===== src/rtl/mlp_pkg.sv =====
// mlp_pkg: shared MLP loader types, frame lengths and slot-index mapping
package mlp_pkg;
  typedef enum logic [1:0] {LOAD, FIRE, WAIT} state_e;
  localparam int FULL_LEN = 28;
  localparam int X_LEN    = 4;
  localparam int HID_BASE = 4;
  localparam int OUT_BASE = 20;
  localparam int CNT_W    = 5;
  // bus slot of hidden weight w_i(4+j)
  function automatic int hid_slot(input int i, input int j);
    return 4 * j + i;
  endfunction
  // frame position of hidden weight w_i(4+j)
  function automatic int hid_word(input int i, input int j);
    return HID_BASE + 4 * j + i;
  endfunction
  // bus slot of output weight w_(4+j)(8+k)
  function automatic int out_slot(input int j, input int k);
    return 4 * k + j;
  endfunction
  // frame position of output weight w_(4+j)(8+k)
  function automatic int out_word(input int j, input int k);
    return OUT_BASE + 4 * k + j;
  endfunction
endpackage


===== src/rtl/mlp_stream_loader.sv =====
// mlp_stream_loader: streams x/weight words into MLP operand buses, launches the core, times out the result
// Optional MLP_LOADER_WEIGHT_HOLD_EN: x-only frames reuse weights retained from the last full frame.
module mlp_stream_loader
  import mlp_pkg::*;
#(
  parameter int WORD_W      = 5,
  parameter int TIMEOUT_CYC = 16
) (
  input  logic                 clk,
  input  logic                 rst,
  input  logic                 s_valid,
  input  logic [WORD_W-1:0]    s_data,
  output logic                 s_ready,
  input  logic                 reload_w,
  output logic [4*WORD_W-1:0]  x_flat,
  output logic [16*WORD_W-1:0] w_hid_flat,
  output logic [8*WORD_W-1:0]  w_out_flat,
  output logic                 in_ready,
  input  logic                 out_done,
  output logic                 busy,
  output logic                 err
);
  localparam int TW = $clog2(TIMEOUT_CYC + 1);
  state_e             state_q, state_d;
  logic [CNT_W-1:0]   cnt_q, cnt_d;
  logic [TW-1:0]      tmo_q, tmo_d;
  logic               err_q, err_d;
  logic [WORD_W-1:0]  words_q [FULL_LEN];
  logic [WORD_W-1:0]  words_d [FULL_LEN];
  logic               accept, last;
  assign s_ready  = state_q == LOAD && !rst;
  assign in_ready = state_q == FIRE;
  assign busy     = state_q == WAIT;
  assign err      = err_q;
  assign accept   = s_valid && s_ready;
`ifdef MLP_LOADER_WEIGHT_HOLD_EN
  logic wv_q, wv_d, short_q, short_d, short_now;
  // frame kind is decided by reload_w on the first word and held for the rest of the frame
  assign short_now = cnt_q == '0 ? !reload_w && wv_q : short_q;
  assign last      = cnt_q == (short_now ? CNT_W'(X_LEN - 1) : CNT_W'(FULL_LEN - 1));
`else
  logic unused_reload_w;
  assign unused_reload_w = reload_w;
  assign last            = cnt_q == CNT_W'(FULL_LEN - 1);
`endif
  // next-state: load words, one-cycle launch, wait for result or timeout
  always_comb begin
    state_d = state_q;
    cnt_d   = cnt_q;
    tmo_d   = tmo_q;
    err_d   = err_q;
    words_d = words_q;
`ifdef MLP_LOADER_WEIGHT_HOLD_EN
    wv_d    = wv_q;
    short_d = short_q;
`endif
    case (state_q)
      LOAD: if (accept) begin
        words_d[cnt_q] = s_data;
        cnt_d          = last ? '0 : cnt_q + 1'b1;
        state_d        = last ? FIRE : LOAD;
`ifdef MLP_LOADER_WEIGHT_HOLD_EN
        short_d        = short_now;
        wv_d           = wv_q || (last && !short_now);
`endif
      end
      FIRE: begin
        state_d = WAIT;
        tmo_d   = '0;
      end
      WAIT: begin
        state_d = out_done || tmo_q == TW'(TIMEOUT_CYC - 1) ? LOAD : WAIT;
        err_d   = err_q || (!out_done && tmo_q == TW'(TIMEOUT_CYC - 1));
        tmo_d   = tmo_q + 1'b1;
        cnt_d   = '0;
      end
      default: state_d = LOAD;
    endcase
  end
  // state, counters, sticky error and word store
  always_ff @(posedge clk) begin
    if (rst) begin
      state_q <= LOAD;
      cnt_q   <= '0;
      tmo_q   <= '0;
      err_q   <= 1'b0;
      words_q <= '{default: '0};
`ifdef MLP_LOADER_WEIGHT_HOLD_EN
      wv_q    <= 1'b0;
      short_q <= 1'b0;
`endif
    end else begin
      state_q <= state_d;
      cnt_q   <= cnt_d;
      tmo_q   <= tmo_d;
      err_q   <= err_d;
      words_q <= words_d;
`ifdef MLP_LOADER_WEIGHT_HOLD_EN
      wv_q    <= wv_d;
      short_q <= short_d;
`endif
    end
  end
  for (genvar i = 0; i < X_LEN; i++) begin : g_x
    assign x_flat[WORD_W*i +: WORD_W] = words_q[i];
  end
  for (genvar j = 0; j < 4; j++) begin : g_j
    for (genvar i = 0; i < 4; i++) begin : g_hid
      assign w_hid_flat[WORD_W*hid_slot(i, j) +: WORD_W] = words_q[hid_word(i, j)];
    end
    for (genvar k = 0; k < 2; k++) begin : g_out
      assign w_out_flat[WORD_W*out_slot(j, k) +: WORD_W] = words_q[out_word(j, k)];
    end
  end
endmodule


===== config.mk =====
export PLATFORM = asap7
export DESIGN_NAME = mlp_stream_loader
export DESIGN_NICKNAME = d
export VERILOG_FILES = /design/src/rtl/mlp_pkg.sv /design/src/rtl/mlp_stream_loader.sv
export SDC_FILE = /design/constraint.sdc
export NUM_CORES = 1
export LEC_CHECK = 0
export BUFFER_PORTS_ARGS = -buffer_cell BUFx2_ASAP7_75t_R
export CORE_MARGIN = 1.2
export CORE_UTILIZATION = 50
export CORNER = TC
export DETAILED_ROUTE_END_ITERATION = 16
export GPL_TIMING_DRIVEN = 0
export PLACE_DENSITY = 0.75
export SETUP_SLACK_MARGIN = 30.0
export SYNTH_ARGS = -nofsm -noshare
export SYNTH_HDL_FRONTEND = slang
export SYNTH_SLANG_ARGS = --single-unit
export TNS_END_PERCENT = 100

===== constraint.sdc =====
# times in ps, capacitances in fF
create_clock -name clk -period 320 [get_ports clk]
set_clock_uncertainty 15 [all_clocks]
set_input_delay 64 -clock clk [delete_from_list [all_inputs] [get_ports clk]]
set_output_delay 64 -clock clk [all_outputs]
set_load 2 [all_outputs]

==> reports/results.txt, run 1 <==
Status - complete, no violations
Crit. End Element - flip-flop
Synth Cell Area - 100 sq um
Startpoint types - flip-flop
DP Wirelength - 1830 um
Vias in the first global route - 6866
Rows - 51
Peak supply drop - 4340 uV
First-pass iteration count of the detailed router - 4
Via count - 7340
Synth top area cells - DFFHQNx1, AOI221x1, INVx1
Global route total overflow - 0
Final slew viol count - 0
Final critical-path required period - 303 ps
Layout Cells excl Fill - 976
# diodes - 0
Dominant cell type by area after synthesis - DFFHQNx1
Setup TNS - 0 ps
P_leak - 114 nW
Avg WL per Cell - 2.44 um
GP Congestion - 0.610
Largest net degree at the start of global routing - 17
Core Footprint - 194 sq um
Final setup fails - 0
CTS buffer count - 17
CTS root buf - BUFx4
DP Cell Count - 935
Critical Path RT - 370 ps
Yosys top cell area share - 44.6%
Die ar. - 274 sq um
Sequential fraction of the synthesis area - 44.6%
CP max stage delay - 55 ps
Hold Crit Class - in2reg
ANT nets after route - 0
Reg2reg setup slack - 17 ps
Worst-Margin Slew - 67.3 ps
RSZ-0062 raised after global routing - yes
Port Buffers - 152
Post-Syn Instances - 681
Slowest-stage cell, CP - OR5x1
Post-Route Utilization - 63.0%
# IOs - 154
Clock transition at the registers of the reported paths - 18 ps
Clock Sinks - 153
Clk Latency, worst-skew pair - 85 ps
Hold buffer count at cts - 0
DRC - 0
Crit path DAT - 353 ps
Classification of the worst setup path - reg2reg
Initial Utilization - 51.5%
Final Hold Vio Count - 0
Critical Path Fanout Max - 10
Via/cell ratio - 7.52
CTS Buffer Depth - 2
1st-iter DRT viols - 180
Cell mode on critical path - BUFx6f
Yosys cell types - 29
Total Wirelength - 2380 um
Syn_area_per_cell - 0.147 sq um
First-pass GRT wire length - 3690 um
Commonest register cell after synthesis - DFFHQNx1
Critical Path, Cell by Cell - BUFx6f > BUFx3 > NAND2x2 > OR5x1 > BUFx6f > OR3x2 > AOI221x1
CTS tree - built
Total of max-cap violations - 0
Die X - 16.5 um
Chip Height - 16.5 um
Synthesis warning total - 1
Slew headroom - 79.0%
Fin nets - 871
Maximum clock frequency - 3300 MHz
Yosys reg bits - 153
Part of the cycle the worst path needs - 94.6%
GRT Overall Usage - 10.3%
Pwr dens - 10200 nW/um^2
Area grow syn2layout - 22.3%
Post-synth net total - 691
Fraction of layout cells with a size suffix above 1 - 36.4%
H-tree Lvls - 4
Ys async rst share - 0%
[synth_stat cells (6+ instances only)]
cell type / n
INVx1: 163
DFFHQNx1: 153
AOI221x1: 113
BUFx2: 43
AND2x2: 30
AND3x1: 29
AND4x1: 25
AOI211x1: 24
OR3x1: 20
NAND2x1: 18
NOR2x1: 7
OA211x2: 7
OA21x2: 6
OR4x1: 6
[kinds of logic (layout without fill, tap and decap cells)]
logic type	after synthesis	in the layout	synth area share (%)
buffers and inverters	214	407	11.1
XOR/XNOR	1	1	0.160
flip-flops	153	153	44.6
AND/OR/NAND/NOR	153	153	14.2
AO/OA/AOI/OAI	160	160	29.8
[path summary, 6_finish.rpt]
| check | from | endpoint | cells after the start |
|---|---|---|---|
| setup reg to reg | state_q[1] | w_hid_flat[38] | 7 |
| setup / recovery | state_q[1] | w_hid_flat[38] | 7 |
| hold / removal | out_done | err | 4 |
| hold reg to reg | w_out_flat[16] | w_out_flat[16] | 1 |
[registers in the layout, summed over array words and instances, names as in the netlist]
signal and count:
w_hid_flat 80, w_out_flat 40, x_flat 20, cnt_q 5
tmo_q 5, state_q 2, err 1
[cells in the final DEF, fill, tap and decap left out, drive strengths merged]
master	n
AOI21	2
OR3	24
NOR2	7
AND4	25
CKINVDC	1
OA211	7
OR4	6
AO32	2
AOI221	113
AO33	1
NAND2	19
OA21	6
AO21	2
OR2	5
OAI21	3
OR5	2
XNOR2	1
AND5	4
INV	170
AND3	29
AND2	32
DFFHQN	153
BUF	236
AOI211	24
[where the power goes]
part	switching (mW)	internal (mW)
Combinational	0.0498	0.0214
Sequential	0.00299	0.573
Clock	0.237	0.358
Total	0.289	0.952
[critical path: cells and delay by family (launching register included)]
| family | cells | cell delay, ps |
|---|---|---|
| flip-flops | 1 | 55 |
| buffers and inverters | 3 | 76 |
| AO/OA/AOI/OAI | 1 | 21 |
| AND/OR/NAND/NOR | 3 | 112 |
[cell type report]
type / count / area, sq um
plain buffers: 51 / 4.43
well taps: 102 / 2.97
fillers: 942 / 71.8
inverters: 163 / 7.28
multi-input cells: 314 / 44.6
repair buffers: 161 / 12.1
clock buffers: 24 / 5.23
clock inverters: 8 / 1.01
flip-flops and latches: 153 / 44.6
[metal layers]
layer / track usage, % / routed length [um] / vias up
M1: - / - / 2757
M2: 23.8 / 905 / 3943
M3: 20.4 / 1150 / 538
M4: 3.25 / 248 / 100
M5: 2.85 / 76 / 2
M6: 0 / 1 / 0
M7: 0 / 0 / -
[repair_timing]
action | 4_1_cts | 5_1_grt
resized for setup | 14 | 33
setup buffers | 8 | 1
pin swaps | 6 | 6
endpoints found under the setup margin | 28 | 99
[through the flow]
stage	total power [mW]	hold slack, ps	setup slack (ps)	area [sq um]
floorplan	0.647	40.5	39.7	100
global placement	0.663	42.4	11.2	114
detailed placement	0.664	42.7	8.62	114
CTS	1.24	5.61	18.3	121
global route	1.26	4.30	11.7	122
finish	1.24	7.27	17.1	122
Note: power is estimated with default switching activity, not from simulation.
==> inputs of run 2 (changes only) <==
Settings changed: CORE_MARGIN 1.2 to 1.
==> reports/results.txt, run 2 (synthesis results as in run 1) <==
Status - complete, no violations
Fraction of layout cells with a size suffix above 1 - 36.0% (-0.38 points)
Max reg flops - 80 (unchanged)
Total Wirelength - 2240 um (-5.9%)
H-tree Lvls - 4 (unchanged)
Core Footprint - 198 sq um (+2.0%)
Via/cell ratio - 7.32 (-2.7%)
First-pass iteration count of the detailed router - 4 (unchanged)
Switch Pwr - 274 uW (-5.3%)
Most common cell after layout, fill and taps aside - BUFx2
# IOs - 154 (unchanged)
Slew headroom - 78.7% (-0.29 points)
Sequential share of power - 47.6% (+1.2 points)
DRC - 0 (unchanged)
Register area - 44.6 sq um (unchanged)
Largest net degree at the start of global routing - 17 (unchanged)
# diodes - 0 (unchanged)
CTS tree - built
CP max stage delay - 54 ps (about the same)
Pwr dens - 9950 nW/um^2 (-2.0%)
Vias in the first global route - 6644 (-3.2%)
Initial Utilization - 50.5% (-0.99 points)
Final critical-path required period - 301 ps (-1.97 ps)
DP Wirelength - 1700 um (-6.8%)
Hold Crit Class - in2reg
ANT nets after route - 0 (unchanged)
First-pass GRT wire length - 3440 um (-6.9%)
P_leak - 113 nW (-1.1%)
Clock Sinks - 153 (unchanged)
Clock transition at the registers of the reported paths - 16 ps (-2 ps)
Slowest-stage cell, CP - DFFHQNx1
Critical Path Fanout Max - 8 (-2)
Design area - 122 sq um (-0.41%)
Final setup fails - 0 (unchanged)
Maximum clock frequency - 3320 MHz (+0.66%)
Hold buffer count at cts - 0 (unchanged)
GRT Overall Usage - 10.3% (-0.046 points)
Peak supply drop - 3790 uV (-13%)
Layout Cells excl Fill - 976 (unchanged)
Clk Latency, worst-skew pair - 85 ps (about the same)
Final slew viol count - 0 (unchanged)
Startpoint types - flip-flop
Fin nets - 870 (-0.11%)
GP Congestion - 0.604 (-1.0%)
RSZ-0062 raised after global routing - yes
Switch share - 22.6% (-0.69 points)
Worst-Margin Slew - 68.2 ps (+0.919 ps)
Via count - 7144 (-2.7%)
Die ar. - 261 sq um (-4.8%)
Most frequent cells in the layout - BUFx2, INVx1, DFFHQNx1
CTS root buf - BUFx4
Setup TNS - 0 ps (unchanged)
Clk pwr share - 46.5% (-1.4 points)
Fillers - 974 (+3.4%)
Global route total overflow - 0 (unchanged)
Port Buffers - 152 (unchanged)
Int Pwr - 938 uW (-1.5%)
Final Hold Vio Count - 0 (unchanged)
DP Cell Count - 937 (+0.21%)
Multi-input logic area - 44.6 sq um (about the same)
Rows - 52 (+2.0%)
Critical Path, Cell by Cell - BUFx6f > AND2x4 > AND2x4 > BUFx6f
CTS buffer count - 17 (unchanged)
Total of max-cap violations - 0 (unchanged)
CTS Buffer Depth - 2 (unchanged)
Classification of the worst setup path - reg2out
Comb power frac - 5.9% (+0.2 points)
Die X - 16.1 um (-2.4%)
Chip Height - 16.1 um (-2.4%)
Avg WL per Cell - 2.29 um (-5.9%)
WHS - 9.20 ps (+1.93 ps)
Crit. End Element - output port
1st-iter DRT viols - 140 (-22%)
Area of placed instances - 114 sq um (about the same)
Crit path DAT - 222 ps (-131 ps)
Area grow syn2layout - 21.8%
Critical Path RT - 241 ps (-129 ps)
Part of the cycle the worst path needs - 94.0% (-0.62 points)
[run 2: cell types whose count changed in the layout (fill, tap and decap cells not counted)]
cell | previous run | this run
BUFx6f | 11 | 9
INVx1 | 159 | 160
INVx6 | 3 | 1
OR3x1 | 8 | 9
BUFx10 | 18 | 19
BUFx2 | 189 | 187
INVx2 | 2 | 1
INVx3 | 2 | 5
BUFx4f | 2 | 6
OR3x2 | 16 | 15
INVx5 | 3 | 0
BUFx24 | 3 | 2
[run 2: worst max-delay path, delay by kind of cell (launching register included)]
family                 cells  cell delay (ps)
buffers and inverters      2               41
flip-flops                 1               54
AND/OR/NAND/NOR            2               41
[run 2: final cells by class]
type                       count  area share (%)
tap                          104            2.49
clock inverter                 6           0.599
clock buffer                  25            4.24
inverter                     163            5.93
timing repair buffer         160            9.81
buffer                        51            3.65
multi-input combinational    314            36.6
sequential                   153            36.6
[run 2: what timing repair did]
item                       4_1_cts  5_1_grt
setup buffers                    7        1
gates resized for setup         15       28
pin swaps                        6        4
setup endpoints to repair       28      105
[run 2: through the flow]
step	utilization [%]	setup slack, ps	power, mW
after floorplan	-	39.7	0.647
after global placement	57.7	6.11	0.663
after detailed placement	57.7	7.57	0.664
after CTS	61.2	19.5	1.21
after global routing	61.5	10.5	1.23
final	61.5	19.1	1.21
[run 2: worst paths after layout]
kind	start	end	slack, ps	cells past startpoint
setup reg to reg	state_q[1]	w_hid_flat[37]	23	7
setup / recovery	state_q[1]	s_ready	19	4
hold / removal	out_done	err	9	4
hold reg to reg	w_out_flat[11]	w_out_flat[11]	43	1
[run 2: metal layers]
| metal | vias to the layer above | GRT usage, % | wire length [um] |
|---|---|---|---|
| M4 | 99 | 3.30 | 215 |
| M3 | 474 | 19.9 | 1050 |
| M7 | - | 0 | 0 |
| M2 | 3817 | 24.3 | 891 |
| M1 | 2754 | - | - |
| M6 | 0 | 0 | 0 |
| M5 | 0 | 2.82 | 76 |
[run 2: power by group through the flow]
stage | clock network, mW | registers, mW | logic [mW]
5_1_grt | 0.583 | 0.576 | 0.0736
3_5_place_dp | 0 | 0.595 | 0.0686
6_report | 0.564 | 0.577 | 0.0712
3_3_place_gp | 0 | 0.595 | 0.0681
4_1_cts | 0.567 | 0.577 | 0.0692
2_1_floorplan | 0 | 0.595 | 0.0527
==> inputs of run 3 (changes only) <==
--- a/constraint.sdc
+++ b/constraint.sdc
@@ -5,2 +5,2 @@
 set_output_delay 64 -clock clk [all_outputs]
-set_load 2 [all_outputs]
+set_load 5 [all_outputs]
==> reports/results.txt, run 3 (synthesis results as in run 1) <==
Status - complete, no violations
Die ar. - 261 sq um (unchanged)
Final slew viol count - 0 (unchanged)
Final setup fails - 0 (unchanged)
DP Wirelength - 1700 um (unchanged)
CTS buffer count - 17 (unchanged)
Part of the cycle the worst path needs - 95.3% (+1.3 points)
Clock transition at the registers of the reported paths - 17 ps (about the same)
Final Hold Vio Count - 0 (unchanged)
ANT nets after route - 0 (unchanged)
P_leak - 113 nW (+0.47%)
First-pass GRT wire length - 3440 um (about the same)
Most frequent cells in the layout - BUFx2, INVx1, DFFHQNx1
Setup TNS - 0 ps (unchanged)
First-pass iteration count of the detailed router - 4 (unchanged)
Startpoint types - flip-flop
Fin nets - 871 (+0.11%)
CTS root buf - BUFx4
Most common cell after layout, fill and taps aside - BUFx2
Reg2reg start - state_q[1]
H-tree Lvls - 4 (unchanged)
Hold Crit Class - in2reg
Peak supply drop - 3800 uV (+0.29%)
Multi-input logic area - 44.6 sq um (unchanged)
Worst r2r dst - w_hid_flat[37]
Fraction of layout cells with a size suffix above 1 - 36.1% (+0.073 points)
Design area - 122 sq um (+0.16%)
GP Congestion - 0.604 (unchanged)
DP Cell Count - 937 (unchanged)
DRC - 0 (unchanged)
Rows - 52 (unchanged)
Area of placed instances - 114 sq um (unchanged)
Worst-Margin Slew - 69.3 ps (+1.08 ps)
# diodes - 0 (unchanged)
Max reg flops - 80 (unchanged)
Total Wirelength - 2240 um (+0.22%)
Critical Path RT - 241 ps (about the same)
CTS tree - built
Final critical-path required period - 305 ps (+4.05 ps)
Vias in the first global route - 6632 (-0.18%)
Clock Sinks - 153 (unchanged)
# IOs - 154 (unchanged)
Maximum clock frequency - 3280 MHz (-1.3%)
Hold Crit Depth - 4 (unchanged)
Via count - 7166 (+0.31%)
Crit path DAT - 226 ps (+4 ps)
Min-delay src - out_done
R2R cell count - 7 (unchanged)
Global route total overflow - 0 (unchanged)
Reg2reg setup slack - 22 ps (about the same)
Via/cell ratio - 7.33 (+0.21%)
Initial Utilization - 50.5% (unchanged)
RSZ-0062 raised after global routing - yes
Register area - 44.6 sq um (unchanged)
Critical Path Fanout Max - 8 (unchanged)
Classification of the worst setup path - reg2out
Pwr dens - 9970 nW/um^2 (+0.19%)
Area grow syn2layout - 22.0%
CTS Buffer Depth - 2 (unchanged)
1st-iter DRT viols - 124 (-11%)
Core Footprint - 198 sq um (unchanged)
Hold Path Sink - err
Port Buffers - 152 (unchanged)
Chip Height - 16.1 um (unchanged)
Slew headroom - 78.3% (-0.34 points)
Total of max-cap violations - 0 (unchanged)
Largest net degree at the start of global routing - 17 (unchanged)
Avg WL per Cell - 2.29 um (+0.12%)
Crit. End Element - output port
Die X - 16.1 um (unchanged)
Clk Latency, worst-skew pair - 85 ps (about the same)
Fillers - 972 (-0.21%)
Layout Cells excl Fill - 977 (+0.10%)
GRT Overall Usage - 10.3% (unchanged)
[run 3: cell count changes in the layout (fill, tap and decap cells not counted)]
cell	previous run	this run
BUFx3	12	11
BUFx4f	6	7
BUFx6f	9	10
INVx4	1	0
INVx5	0	1
[run 3: per-stage QoR]
| stage | hold slack (ps) | util [%] | worst slack [ps] | power [mW] |
|---|---|---|---|---|
| floorplan | 40.5 | - | 39.7 | 0.651 |
| global placement | 42.5 | 57.7 | 6.11 | 0.667 |
| detailed placement | 43.2 | 57.7 | 7.57 | 0.668 |
| CTS | 7.14 | 61.2 | 16.1 | 1.22 |
| global route | 4.59 | 61.6 | 7.17 | 1.24 |
| finish | 7.96 | 61.6 | 15.1 | 1.22 |
[run 3: area by class of cell]
| cell class | count | area share [%] |
|---|---|---|
| Buffer | 51 | 3.67 |
| Clock buffer | 25 | 4.23 |
| Clock inverter | 6 | 0.598 |
| Inverter | 163 | 5.93 |
| Multi-Input combinational cell | 314 | 36.6 |
| Sequential cell | 153 | 36.6 |
| Tap cell | 104 | 2.49 |
| Timing Repair Buffer | 161 | 9.91 |
[run 3: critical path, cell delays in order, from the launching register on]
cell      delay, ps
DFFHQNx1         54
BUFx6f           26
AND2x4           23
AND2x4           19
BUFx6f           18
[run 3: worst max path at each step]
stage | startpoint | end | slack (ps)
after floorplan | cnt_q[4] | w_hid_flat[22] | 40
after global placement | rst | w_hid_flat[30] | 6
after detailed placement | rst | w_hid_flat[22] | 8
after CTS | state_q[0] | in_ready | 16
after global routing | state_q[1] | s_ready | 7
final | state_q[1] | s_ready | 15
[run 3: metal layers]
metal	track usage [%]	vias to the layer above	wire length, um
M1	-	2756	-
M2	24.2	3834	889
M3	19.8	480	1050
M4	3.47	96	228
M5	2.82	0	74
M6	0	0	0
M7	0	-	0
[run 3: what timing repair did]
item,4_1_cts,5_1_grt
resized for setup,17,31
cloned,0,0
setup buffers,8,1
hold buffers,0,0
pin swaps,6,4
setup endpoints to repair,28,115
[run 3: power breakdown]
group	internal (mW)	total, mW	switching (mW)
combinational	0.0216	0.0750	0.0534
sequential	0.574	0.577	0.00310
clock	0.343	0.565	0.222
total	0.938	1.22	0.278
